===== src/rtl/debug_dump_tx_pkg.sv =====
// Shared debug definitions: dump FSM states, frame header and the byte layout of a dump frame.
package debug_dump_tx_pkg;

  typedef enum logic [2:0] {
    IDLE  = 3'd0,
    FETCH = 3'd1,
    SEND  = 3'd2,
    WAIT  = 3'd3,
    DONE  = 3'd4
  } state_t;

  typedef enum int {
    F_PC, F_REGS, F_IF_ID, F_ID_EX, F_EX_MEM, F_MEM_WB, F_MEM, F_CSUM
  } field_t;

  localparam logic [7:0] HEADER = 8'hA5;

  function automatic int bytes_of(input int bits);
    return (bits + 7) / 8;
  endfunction

  // Byte offset of a field in the frame; fields follow the header in enum order.
  function automatic int field_off(input field_t f, input int size, input int nreg,
                                   input int msize, input int ifid, input int idex,
                                   input int exmem, input int memwb);
    int off;
    off = 1;
    if (f > F_PC)     off += bytes_of(size);
    if (f > F_REGS)   off += nreg * bytes_of(size);
    if (f > F_IF_ID)  off += bytes_of(ifid);
    if (f > F_ID_EX)  off += bytes_of(idex);
    if (f > F_EX_MEM) off += bytes_of(exmem);
    if (f > F_MEM_WB) off += bytes_of(memwb);
    if (f > F_MEM)    off += msize * bytes_of(size);
    return off;
  endfunction

  localparam int DEF_FRAME_LEN = field_off(F_CSUM, 32, 32, 64, 64, 129, 78, 72) + 1;

endpackage


===== src/rtl/debug_dump_tx_byte_sel.sv =====
// Maps a frame byte index to the outgoing byte; also flags the first byte of each memory word.
module dump_byte_sel
  import debug_dump_tx_pkg::*;
#(
  parameter int SIZE          = 32,
  parameter int NUM_REGISTERS = 32,
  parameter int MEM_SIZE      = 64,
  parameter int IF_ID_SIZE    = 64,
  parameter int ID_EX_SIZE    = 129,
  parameter int EX_MEM_SIZE   = 78,
  parameter int MEM_WB_SIZE   = 72,
  parameter int CW            = 9
) (
  input  logic [CW-1:0]               idx,
  input  logic [SIZE-1:0]             pc,
  input  logic [NUM_REGISTERS*SIZE-1:0] registers,
  input  logic [IF_ID_SIZE-1:0]       if_id,
  input  logic [ID_EX_SIZE-1:0]       id_ex,
  input  logic [EX_MEM_SIZE-1:0]      ex_mem,
  input  logic [MEM_WB_SIZE-1:0]      mem_wb,
  input  logic [SIZE-1:0]             mem_hold,
  input  logic [7:0]                  csum,
  output logic [7:0]                  tx_byte,
  output logic                        mem_first,
  output logic [$clog2(MEM_SIZE)-1:0] mem_word
);

  localparam int AW = $clog2(MEM_SIZE);
  localparam int WB = bytes_of(SIZE);
  localparam int PC_OFF     = field_off(F_PC, SIZE, NUM_REGISTERS, MEM_SIZE, IF_ID_SIZE, ID_EX_SIZE, EX_MEM_SIZE, MEM_WB_SIZE);
  localparam int REG_OFF    = field_off(F_REGS, SIZE, NUM_REGISTERS, MEM_SIZE, IF_ID_SIZE, ID_EX_SIZE, EX_MEM_SIZE, MEM_WB_SIZE);
  localparam int IF_ID_OFF  = field_off(F_IF_ID, SIZE, NUM_REGISTERS, MEM_SIZE, IF_ID_SIZE, ID_EX_SIZE, EX_MEM_SIZE, MEM_WB_SIZE);
  localparam int ID_EX_OFF  = field_off(F_ID_EX, SIZE, NUM_REGISTERS, MEM_SIZE, IF_ID_SIZE, ID_EX_SIZE, EX_MEM_SIZE, MEM_WB_SIZE);
  localparam int EX_MEM_OFF = field_off(F_EX_MEM, SIZE, NUM_REGISTERS, MEM_SIZE, IF_ID_SIZE, ID_EX_SIZE, EX_MEM_SIZE, MEM_WB_SIZE);
  localparam int MEM_WB_OFF = field_off(F_MEM_WB, SIZE, NUM_REGISTERS, MEM_SIZE, IF_ID_SIZE, ID_EX_SIZE, EX_MEM_SIZE, MEM_WB_SIZE);
  localparam int MEM_OFF    = field_off(F_MEM, SIZE, NUM_REGISTERS, MEM_SIZE, IF_ID_SIZE, ID_EX_SIZE, EX_MEM_SIZE, MEM_WB_SIZE);
  localparam int CSUM_OFF   = field_off(F_CSUM, SIZE, NUM_REGISTERS, MEM_SIZE, IF_ID_SIZE, ID_EX_SIZE, EX_MEM_SIZE, MEM_WB_SIZE);

  int i;
  int b;

  // Shifting the narrow field right and truncating to 8 bits zero-fills a field's last byte.
  always_comb begin
    i         = int'(idx);
    b         = 0;
    tx_byte   = 8'h00;
    mem_first = 1'b0;
    mem_word  = '0;
    if (i == 0) begin
      tx_byte = HEADER;
    end else if (i < REG_OFF) begin
      tx_byte = 8'(pc >> (8 * (i - PC_OFF)));
    end else if (i < IF_ID_OFF) begin
      b       = i - REG_OFF;
      tx_byte = 8'(SIZE'(registers >> (SIZE * (b / WB))) >> (8 * (b % WB)));
    end else if (i < ID_EX_OFF) begin
      tx_byte = 8'(if_id >> (8 * (i - IF_ID_OFF)));
    end else if (i < EX_MEM_OFF) begin
      tx_byte = 8'(id_ex >> (8 * (i - ID_EX_OFF)));
    end else if (i < MEM_WB_OFF) begin
      tx_byte = 8'(ex_mem >> (8 * (i - EX_MEM_OFF)));
    end else if (i < MEM_OFF) begin
      tx_byte = 8'(mem_wb >> (8 * (i - MEM_WB_OFF)));
    end else if (i < CSUM_OFF) begin
      b         = i - MEM_OFF;
      tx_byte   = 8'(mem_hold >> (8 * (b % WB)));
      mem_first = (b % WB) == 0;
      mem_word  = AW'(b / WB);
    end else begin
      tx_byte = csum;
    end
  end

endmodule


===== src/rtl/debug_dump_tx.sv =====
// Streams one debug dump frame (header, PC, registers, pipeline latches, data memory, checksum)
// to a byte UART, one byte per i_tx_done handshake.
module debug_dump_tx
  import debug_dump_tx_pkg::*;
#(
  parameter int SIZE          = 32,
  parameter int NUM_REGISTERS = 32,
  parameter int MEM_SIZE      = 64,
  parameter int IF_ID_SIZE    = 64,
  parameter int ID_EX_SIZE    = 129,
  parameter int EX_MEM_SIZE   = 78,
  parameter int MEM_WB_SIZE   = 72
) (
  input  logic                          i_clk,
  input  logic                          i_rst_n,
  input  logic                          i_start,
  input  logic [SIZE-1:0]               i_pc,
  input  logic [NUM_REGISTERS*SIZE-1:0] i_registers,
  input  logic [IF_ID_SIZE-1:0]         i_if_id,
  input  logic [ID_EX_SIZE-1:0]         i_id_ex,
  input  logic [EX_MEM_SIZE-1:0]        i_ex_mem,
  input  logic [MEM_WB_SIZE-1:0]        i_mem_wb,
  output logic [$clog2(MEM_SIZE)-1:0]   o_mem_addr,
  input  logic [SIZE-1:0]               i_mem_data,
  output logic [7:0]                    o_tx_data,
  output logic                          o_tx_start,
  input  logic                          i_tx_done,
  output logic                          o_busy,
  output logic                          o_done
);

  localparam int FRAME_LEN = field_off(F_CSUM, SIZE, NUM_REGISTERS, MEM_SIZE, IF_ID_SIZE,
                                       ID_EX_SIZE, EX_MEM_SIZE, MEM_WB_SIZE) + 1;
  localparam int CW = $clog2(FRAME_LEN + 1);
  localparam int AW = $clog2(MEM_SIZE);
  localparam logic [CW-1:0] LAST_IDX = CW'(FRAME_LEN - 1);
  localparam logic [CW-1:0] END_IDX  = CW'(FRAME_LEN);

  state_t          state_q, state_d;
  logic [CW-1:0]   cnt_q;
  logic [7:0]      csum_q;
  logic [7:0]      sel_byte;
  logic [SIZE-1:0] hold_q;
  logic [AW-1:0]   mem_addr_q;
  logic [AW-1:0]   mem_word;
  logic            fetch_ph_q;
  logic            mem_first;

  dump_byte_sel #(
    .SIZE(SIZE), .NUM_REGISTERS(NUM_REGISTERS), .MEM_SIZE(MEM_SIZE),
    .IF_ID_SIZE(IF_ID_SIZE), .ID_EX_SIZE(ID_EX_SIZE), .EX_MEM_SIZE(EX_MEM_SIZE),
    .MEM_WB_SIZE(MEM_WB_SIZE), .CW(CW)
  ) u_sel (
    .idx(cnt_q), .pc(i_pc), .registers(i_registers), .if_id(i_if_id), .id_ex(i_id_ex),
    .ex_mem(i_ex_mem), .mem_wb(i_mem_wb), .mem_hold(hold_q), .csum(csum_q),
    .tx_byte(sel_byte), .mem_first(mem_first), .mem_word(mem_word)
  );

  // In WAIT the counter already points at the next byte, so the decode drives the branch.
  always_comb begin
    state_d = state_q;
    case (state_q)
      IDLE:  if (i_start) state_d = SEND;
      SEND:  state_d = WAIT;
      WAIT: begin
        if (i_tx_done) begin
          if (cnt_q == END_IDX) state_d = DONE;
          else if (mem_first)   state_d = FETCH;
          else                  state_d = SEND;
        end
      end
      FETCH: if (fetch_ph_q) state_d = SEND;
      DONE:  state_d = IDLE;
      default: state_d = IDLE;
    endcase
  end

  always_ff @(posedge i_clk or negedge i_rst_n) begin
    if (!i_rst_n) begin
      state_q    <= IDLE;
      cnt_q      <= '0;
      csum_q     <= '0;
      hold_q     <= '0;
      mem_addr_q <= '0;
      fetch_ph_q <= 1'b0;
    end else begin
      state_q <= state_d;
      case (state_q)
        IDLE: begin
          if (i_start) begin
            cnt_q  <= '0;
            csum_q <= '0;
          end
        end
        SEND: begin
          cnt_q <= cnt_q + 1'b1;
          if (cnt_q != '0 && cnt_q != LAST_IDX) csum_q <= csum_q ^ sel_byte;
        end
        WAIT: begin
          if (state_d == FETCH) begin
            mem_addr_q <= mem_word;
            fetch_ph_q <= 1'b0;
          end
        end
        // First FETCH cycle covers the memory's one-cycle read latency.
        FETCH: begin
          fetch_ph_q <= 1'b1;
          if (fetch_ph_q) hold_q <= i_mem_data;
        end
        default: ;
      endcase
    end
  end

  assign o_mem_addr = mem_addr_q;
  assign o_tx_start = (state_q == SEND);
  assign o_tx_data  = (state_q == SEND) ? sel_byte : 8'h00;
  assign o_busy     = (state_q != IDLE);
  assign o_done     = (state_q == DONE);

endmodule


===== config.mk =====
export PLATFORM = ihp-sg13g2
export DESIGN_NAME = debug_dump_tx
export DESIGN_NICKNAME = d
export VERILOG_FILES = /design/src/rtl/debug_dump_tx_pkg.sv /design/src/rtl/debug_dump_tx_byte_sel.sv /design/src/rtl/debug_dump_tx.sv
export SDC_FILE = /design/constraint.sdc
export NUM_CORES = 1
export LEC_CHECK = 0
export BUFFER_PORTS_ARGS = -buffer_cell sg13g2_buf_4
export CAP_MARGIN = 30
export CELL_PAD_IN_SITES_DETAIL_PLACEMENT = 1
export CELL_PAD_IN_SITES_GLOBAL_PLACEMENT = 2
export CORE_AREA = 24 24 475 478
export DETAILED_ROUTE_END_ITERATION = 8
export DIE_AREA = 0 0 499 502
export GPL_ROUTABILITY_DRIVEN = 0
export GPL_TIMING_DRIVEN = 0
export PLACE_DENSITY = 0.69
export SLEW_MARGIN = 20
export SYNTH_ARGS = -nofsm -noshare
export SYNTH_HDL_FRONTEND = slang
export SYNTH_SLANG_ARGS = --single-unit

===== constraint.sdc =====
create_clock -name i_clk -period 2.61 [get_ports i_clk]
set_input_delay 0 -clock i_clk [delete_from_list [all_inputs] [get_ports i_clk]]
set_output_delay 0 -clock i_clk [all_outputs]
set_load 0.01 [all_outputs]

==> results.yml, run 1 <==
outcome:
  status: "complete, but fails checks"
  violations: "max-fanout violations, negative setup slack"
setup_path:
  end_kind: "output pin"
  crit_required_ps: 2610
  r2r_start: "cnt_q[8]"
  crit_path_start_kind: "flip-flop"
  r2r_setup_slack_ps: -660
  critPathMaxFanout: 6
  cp-startpoint: "cnt_q[1]"
  criticalPathCategory: "flip-flop to output pin"
  arrival_ps: 3330
clock_tree:
  path_clk_slew_ps: 20
  cts_tree: "done"
  cts_buffers: 17
  clk_path_buf_depth: 2
  clkSinkCount: 59
  cts_root_buffer: "buf_16"
  htree_levels: 4
  clk_latency_ps: 220
timing:
  worst_slack_ps: -720
  tightest_slew_ps: 753
  drv_slew: 0
  fanout_violations: 2
  rsz0062_at_grt: "true"
  fin_crit_sh: 1.28
  finalHoldWorstSlack_ps: 146
  timing_hold_violations_final: 0
  finalCriticalPeriod_ps: 3330
  relSlewSlack: 0.700
  fin_skew_ps: 8.81
  finalSetupViolations: 16
  clock.fmax_mhz: 300
yosys:
  synth.top_cells.by_area: "mux4_1 (23%), mux2_1 (12%), dfrbpq_1 (9.2%)"
  yosys.area.top_type: "mux4_1"
  ys_types: 38
  synth_warnings: 1
  syn_inst: 2254
  synthMostInstantiatedCell: "nand2_1"
  yosysSeqAreaShare: 0.0918
  syn_nets: 3689
  synth_top_area_frac: 0.231
  ys_ff_latch: 59
  synth.avg_cell_area_sq_um: 14.0
  yosys-top-cells-count: "nand2_1 (283), mux2_1 (212), mux4_1 (191), o21ai_1 (191), nand3_1 (141)"
  ys.flop_type: "dfrbpq_1"
  syn_area_sq_um: 31500
detailed_routing:
  drt-total-wl_um: 351000
  antenna_left: 0
  drtPass1Iterations: 7
  vias: 29400
  drt_iter0_markers: 3408
  via_per_inst: 7.11
  drc_errors: 0
  wl_per_cell_um: 84.7
min_path:
  worstHoldStart: "i_start"
  hold_class: "primary input to flip-flop"
global_route:
  grt.total_usage: 0.174
  grt_max_degree: 17
  overflow: 0
  grt_pass1_wl_um: 420000
  antenna_found_initial: 23
  first_global_vias: 29200
floorplan:
  io_pins: 1452
  n_tap_cell: 0
  core_sq_um: 203000
  dieArea_sq_um: 250000
  die_h_um: 502
  initial_core_util: 0.155
  die_w_um: 499
  rows: 119
final_layout:
  multi_input_area_sq_um: 25000
  drive_gt1_frac: 0.488
  fin_nets: 5562
  regArea_sq_um: 2900
  syn_to_final_growth_pct: 98.1
  fillers: 14700
  stdcell_count: 4139
placed_design:
  port_buffers: 1451
  place_inst: 3932
  dpl.hpwl_um: 316000
  dp_slack_ps: -3410
run:
  maxCapViolCount: 0
[cells by family (layout without fill, tap and decap cells)]
logic type / count (synthesis) / in the layout / synth area share
flops: 59 / 59 / 0.0918
simple gates: 881 / 881 / 0.244
xor+xnor: 11 / 11 / 0.00507
mux: 403 / 403 / 0.353
buf+inv: 365 / 2241 / 0.128
compound gates: 535 / 535 / 0.179
other cells: 0 / 9 / 0
[registers in the layout, indices dropped and copies added (netlist names)]
signal and flops:
cnt_q 9, fetch_ph_q 1, state_q 3, csum_q 8, hold_q 32, o_mem_addr 6
[worst max-delay path: stages, from the launching register on]
cell and delay [ps]:
dfrbpq_2 200, buf_8 90, o21ai_1 90, buf_8 100, buf_16 70, a22oi_1 150, buf_4 150, nor2_2 40
buf_8 90, buf_16 80, buf_16 70, buf_16 70, buf_16 70, buf_16 70, o21ai_1 430, a22oi_1 370
a221oi_1 260, buf_4 170, nand3_1 80, nand3b_1 70, buf_4 120, o21ai_1 70, and2_1 120, buf_8 90
[per-layer routing]
metal	up-vias	wire length, um	track usage
Metal1	12600	-	-
Metal2	15300	182000	0.437
Metal5	-	654	0.000644
Metal4	50	24200	0.0217
Metal3	1525	144000	0.256
[area by class of cell]
type	instances	area share
antenna	9	0.000785
buffer	262	0.0751
clock buffer	17	0.0124
clock inverter	5	0.000436
inverter	95	0.00835
multi-input combinational	1830	0.401
sequential	59	0.0465
timing repair buffer	1862	0.456
[cell usage in the layout (no fill, tap or decap), types with 9 or more instances in the layout]
| cell type | instances |
|---|---|
| nor2_2 | 19 |
| nand2_2 | 12 |
| or3_1 | 11 |
| nor4_2 | 11 |
| nor2b_1 | 15 |
| or2_1 | 16 |
| a21o_1 | 16 |
| buf_1 | 200 |
| buf_2 | 93 |
| a21oi_2 | 18 |
| and2_1 | 37 |
| nand2b_1 | 68 |
| mux4_1 | 191 |
| inv_1 | 98 |
| buf_4 | 1554 |
| nor4_1 | 19 |
| buf_8 | 154 |
| nand3_1 | 141 |
| nand2_1 | 271 |
| mux2_1 | 211 |
| nor2_1 | 101 |
| and3_1 | 11 |
| a221oi_1 | 84 |
| nand4_1 | 40 |
| buf_16 | 107 |
| nor3_2 | 25 |
| a21oi_1 | 96 |
| dfrbpq_1 | 53 |
| xnor2_1 | 10 |
| antennanp | 9 |
| a22oi_1 | 127 |
| o21ai_1 | 191 |
| nor3_1 | 60 |
| dlygate4sd3_1 | 33 |
[per-stage QoR]
stage / TNS, ps / util / area [sq um]
after floorplan: 0 / - / 31500
after global placement: -11990 / 0.259 / 52600
after detailed placement: -59610 / 0.267 / 54200
after CTS: -9910 / 0.301 / 61000
after global routing: -11040 / 0.308 / 62400
final: -9190 / 0.308 / 62400
[path summary, 6_finish.rpt]
path,cells after the start,end
worst max-delay path,23,o_tx_data[0]
worst min-delay path,4,state_q[1]
worst max register to register,21,csum_q[6]
worst min register to register,2,o_mem_addr[0]
max in group asynchronous,4,o_mem_addr[0]
min in group asynchronous,3,hold_q[9]
[repair_timing]
action                     in CTS  in global routing
cloned                          0                  0
setup endpoints to repair      32                 23
hold endpoints to repair       33                  0
setup buffers                 114                 40
pin swaps                      90                 83
hold buffers                   33                  0
resized for setup             653                107
Power of run 1 is not shown: default switching activity piles up to over one toggle a cycle in this logic, so the estimate is an artifact.
==> run 2, diff against run 1 <==
REMOVE_ABC_BUFFERS = 1   (was default)
==> run 2 against run 1 <==
- the flow still finishes with violations (max-fanout violations, negative setup slack)
- worst hold slack worse by 27 ps
- utilization decreased by 1.7 points
- routed wire length down 20%
- flip-flop and latch count unchanged
- largest cell class unchanged
==> results.yml, run 2 (synthesized netlist as in run 1, its figures left out) <==
floorplan:
  dieArea_sq_um: 250000
  io_pins: 1452
  core_sq_um: 203000
  n_tap_cell: 0
  die_h_um: 502
  initial_core_util: 0.155
  rows: 119
  die_w_um: 499
timing:
  tightest_slew_ps: 699
  drv_slew: 0
  worst_slack_ps: -861
  finalCriticalPeriod_ps: 3470
  tns_ps: -12340
  timing_hold_violations_final: 0
  rsz0062_at_grt: "true"
  fin_skew_ps: 7.91
  fanout_violations: 1
  relSlewSlack: 0.721
  clock.fmax_mhz: 288
  fin_crit_sh: 1.33
  finalSetupViolations: 16
setup_path:
  critPathMaxFanout: 7
  critical_path.top_delay_family: "buffers and inverters"
  criticalPathCategory: "flip-flop to output pin"
  critPathMostFrequentCell: "buf_16"
  crit_path_start_kind: "flip-flop"
  slowest_stage: "a221oi_1"
  crit_buf_inv: 16
  critPathMaxStageDelay_ps: 410
  crit_required_ps: 2610
  arrival_ps: 3470
  end_kind: "output pin"
final_layout:
  syn_to_final_growth_pct: 86.9
  largest_register_ffs: 32
  final_common_cell: "buf_4"
  layout_common_cells: "buf_4 (1497), nand2_1 (274), buf_1 (226)"
  multi_input_area_sq_um: 24900
  drive_gt1_frac: 0.465
  largest-register: "hold_q"
  stdcell_count: 4016
  fin_nets: 5448
  diodes: 0
  biggestRegsByFlops: "hold_q: 32 flops, cnt_q: 9 flops, csum_q: 8 flops"
  fillers: 14800
  regArea_sq_um: 2900
placed_design:
  port_buffers: 1451
  dp_slack_ps: -4820
  place_inst: 3798
  dpl.hpwl_um: 252000
detailed_routing:
  vias: 26400
  wl_per_cell_um: 69.5
  drt_iter0_markers: 1831
  antenna_left: 0
  drt-total-wl_um: 279000
  via_per_inst: 6.58
  drtPass1Iterations: 5
  drc_errors: 0
outcome:
  status: "complete, but fails checks"
  violations: "max-fanout violations, negative setup slack"
clock_tree:
  cts_tree: "done"
  cts_buffers: 17
  clk_path_buf_depth: 2
  clk_latency_ps: 220
  clkSinkCount: 59
  cts_root_buffer: "buf_16"
  path_clk_slew_ps: 20
  htree_levels: 4
global_route:
  grt_pass1_wl_um: 345000
  overflow: 0
  grt_max_degree: 17
  antenna_found_initial: 7
  grt.total_usage: 0.138
  first_global_vias: 28300
run:
  maxCapViolCount: 0
min_path:
  hold_class: "primary input to flip-flop"
==> run 2: changes by cell type in the layout (fill, tap and decap cells not counted), moves of 9 or more <==
cell,before,now
antennanp,9,0
buf_1,200,226
buf_16,107,78
buf_2,93,103
buf_4,1554,1497
buf_8,154,90
nor3_1,60,79
nor3_2,25,6
==> run 2: timing repair <==
item	4_1_cts	5_1_grt
hold endpoints to repair	33	0
setup buffers	151	30
pin swaps	95	70
hold buffers	33	0
cloned	0	0
setup endpoints to repair	31	23
gates resized for setup	586	88
==> run 2: routing by layer <==
layer,vias up,GRT usage,wire (um)
Metal2,13300,0.300,131000
Metal4,30,0.00240,7260
Metal1,12300,-,-
Metal3,791,0.252,141000
Metal5,-,0.000402,567
==> run 2: stage by stage <==
step,utilization,instance area [sq um],hold WS [ps]
2_1_floorplan,-,28000,97.0
3_3_place_gp,0.242,49100,197
3_5_place_dp,0.255,51700,199
4_1_cts,0.286,58000,112
5_1_grt,0.290,58900,115
6_report,0.290,58900,119
==> run 2: cell type report <==
class	count	share of cell area
inverter	95	0.00897
clock inverter	5	0.000462
multi-input combinational	1830	0.423
clock buffer	17	0.0131
sequential	59	0.0493
timing repair buffer	2010	0.505
==> run 2: worst paths after layout <==
path | startpoint | to | slack (ps) | depth (start not counted)
max | cnt_q[0] | o_tx_data[7] | -860 | 27
min | i_start | state_q[1] | 120 | 4
max reg2reg | cnt_q[0] | csum_q[7] | -820 | 27
min reg2reg | o_mem_addr[1] | o_mem_addr[1] | 310 | 2
max in group asynchronous | i_rst_n | hold_q[22] | 1910 | 4
min in group asynchronous | i_rst_n | hold_q[31] | 190 | 2
==> run 2: worst register-to-register path, delay by kind of cell, from the launching register on <==
| family | cells | stage delay, ps |
|---|---|---|
| DFF | 1 | 240 |
| and+or+nand+nor | 5 | 680 |
| AOI/OAI and AO/OA | 4 | 820 |
| buffers and inverters | 16 | 1300 |
| muxes | 2 | 280 |
Power of run 2 is left out for the same reason.
==> run 3, diff against run 2 <==
CTS_BUF_LIST = sg13g2_buf_4   (was default)
==> run 3 against run 2 <==
- the run still ends with max-fanout violations, negative setup slack unresolved
- flip-flop and latch count unchanged
- routed wire length down 0.13%
- die area unchanged
- sequential share of layout area up 0.095 points
- register-to-register slack better by 30 ps
- fmax down 1.2%
- critical endpoint unchanged
- highest routed layer unchanged
==> results.yml, run 3 (synthesized netlist as in run 1, its figures left out) <==
setup_path:
  critPathMaxStageDelay_ps: 420
  critPathMostFrequentCell: "buf_16"
  slowest_stage: "a221oi_1"
  arrival_ps: 3510
  crit_required_ps: 2610
  criticalPathCategory: "flip-flop to output pin"
  critPathMaxFanout: 8
  end_kind: "output pin"
  crit_path_start_kind: "flip-flop"
  path_cells: "buf_8 > buf_16 > o21ai_1 > buf_8 > buf_16 > buf_16 > buf_16 > buf_1 > mux2_2 > buf_4 > buf_1 > buf_1 > a22oi_1 > nand4_1 > a221oi_1 > nor3_1 > and4_2 > nor2b_2 > nor2_2 > buf_8"
floorplan:
  io_pins: 1452
  die_h_um: 502
  initial_core_util: 0.155
  n_tap_cell: 0
  die_w_um: 499
  rows: 119
  core_sq_um: 203000
  dieArea_sq_um: 250000
clock_tree:
  cts_buffers: 17
  clkSinkCount: 59
  htree_levels: 4
  path_clk_slew_ps: 40
  clk_path_buf_depth: 2
  cts_tree: "done"
  cts_root_buffer: "buf_4"
  clk_latency_ps: 290
placed_design:
  port_buffers: 1451
  dpl.hpwl_um: 252000
run:
  maxCapViolCount: 0
timing:
  clock.fmax_mhz: 285
  finalCriticalPeriod_ps: 3510
  tightest_slew_ps: 712
  worst_slack_ps: -903
  fin_crit_sh: 1.35
  fanout_violations: 1
  tns_ps: -11730
  fin_skew_ps: 10.7
  rsz0062_at_grt: "true"
  relSlewSlack: 0.716
  finalSetupViolations: 16
  timing_hold_violations_final: 0
  drv_slew: 0
detailed_routing:
  wl_per_cell_um: 69.5
  vias: 26400
  drt_iter0_markers: 1938
  drtPass1Iterations: 5
  drt-total-wl_um: 279000
  via_per_inst: 6.58
  antenna_left: 0
  drc_errors: 0
global_route:
  first_global_vias: 28200
  antenna_found_initial: 9
  grt.total_usage: 0.137
  grt_pass1_wl_um: 344000
  overflow: 0
  grt_max_degree: 17
final_layout:
  diodes: 0
  largest-register: "hold_q"
  fillers: 14900
  final_common_cell: "buf_4"
  fin_nets: 5441
  largest_register_ffs: 32
  syn_to_final_growth_pct: 83.4
  layout_common_cells: "buf_4 (1509), nand2_1 (276), buf_1 (232)"
  drive_gt1_frac: 0.462
  biggestRegsByFlops: "hold_q: 32 flops, cnt_q: 9 flops, csum_q: 8 flops"
min_path:
  hold_class: "primary input to flip-flop"
outcome:
  status: "complete, but fails checks"
  violations: "max-fanout violations, negative setup slack"
==> run 3: layout make-up <==
class / instances / area [sq um] / area share
inverters: 95 / 524 / 0.00908
flip-flops and latches: 59 / 2900 / 0.0502
clock buffers: 17 / 247 / 0.00427
repair buffers: 2003 / 29200 / 0.505
clock inverters: 5 / 27.2 / 0.000471
multi-input cells: 1830 / 24900 / 0.431
==> run 3: final timing paths <==
kind	startpoint	endpoint	slack, ps	cells after the start
worst max-delay path	cnt_q[1]	o_tx_data[7]	-900	20
worst min-delay path	i_start	state_q[1]	40	4
worst max register to register	cnt_q[1]	csum_q[2]	-790	30
worst min register to register	o_mem_addr[1]	o_mem_addr[1]	310	2
max in group asynchronous	i_rst_n	hold_q[21]	2000	4
min in group asynchronous	i_rst_n	hold_q[7]	100	2
==> run 3: metrics by stage <==
stage               utilization  worst slack, ps  hold WS (ps)  std cells  cell area [sq um]
detailed placement        0.255            -4820           199       3798              51700
global placement          0.242           -17260           197       3435              49100
CTS                       0.278            -1080          41.8       3960              56400
floorplan                     -            -7140          97.0       1984              28000
global route              0.285            -1210          27.4       4009              57800
finish                    0.285             -903          39.6       4009              57800
==> run 3: critical path: cells and delay by family (launching register included) <==
kind            cells  cell delay, ps
compound gates      3             790
buf+inv            11            1260
flops               1             210
mux                 1             270
simple gates        5             660
==> run 3: repair_timing <==
action	4_1_cts	5_1_grt
pin swaps	78	63
hold buffers	33	0
endpoints found under the hold margin	33	0
setup buffers	124	60
setup endpoints to repair	31	23
gates resized for setup	505	128
==> run 3: metal layers <==
metal	routed length [um]	up-vias	GRT usage
Metal3	141000	757	0.251
Metal5	351	-	0.000402
Metal4	7010	18	0.00242
Metal1	-	12200	-
Metal2	131000	13400	0.299
Power of run 3 is left out for the same reason.
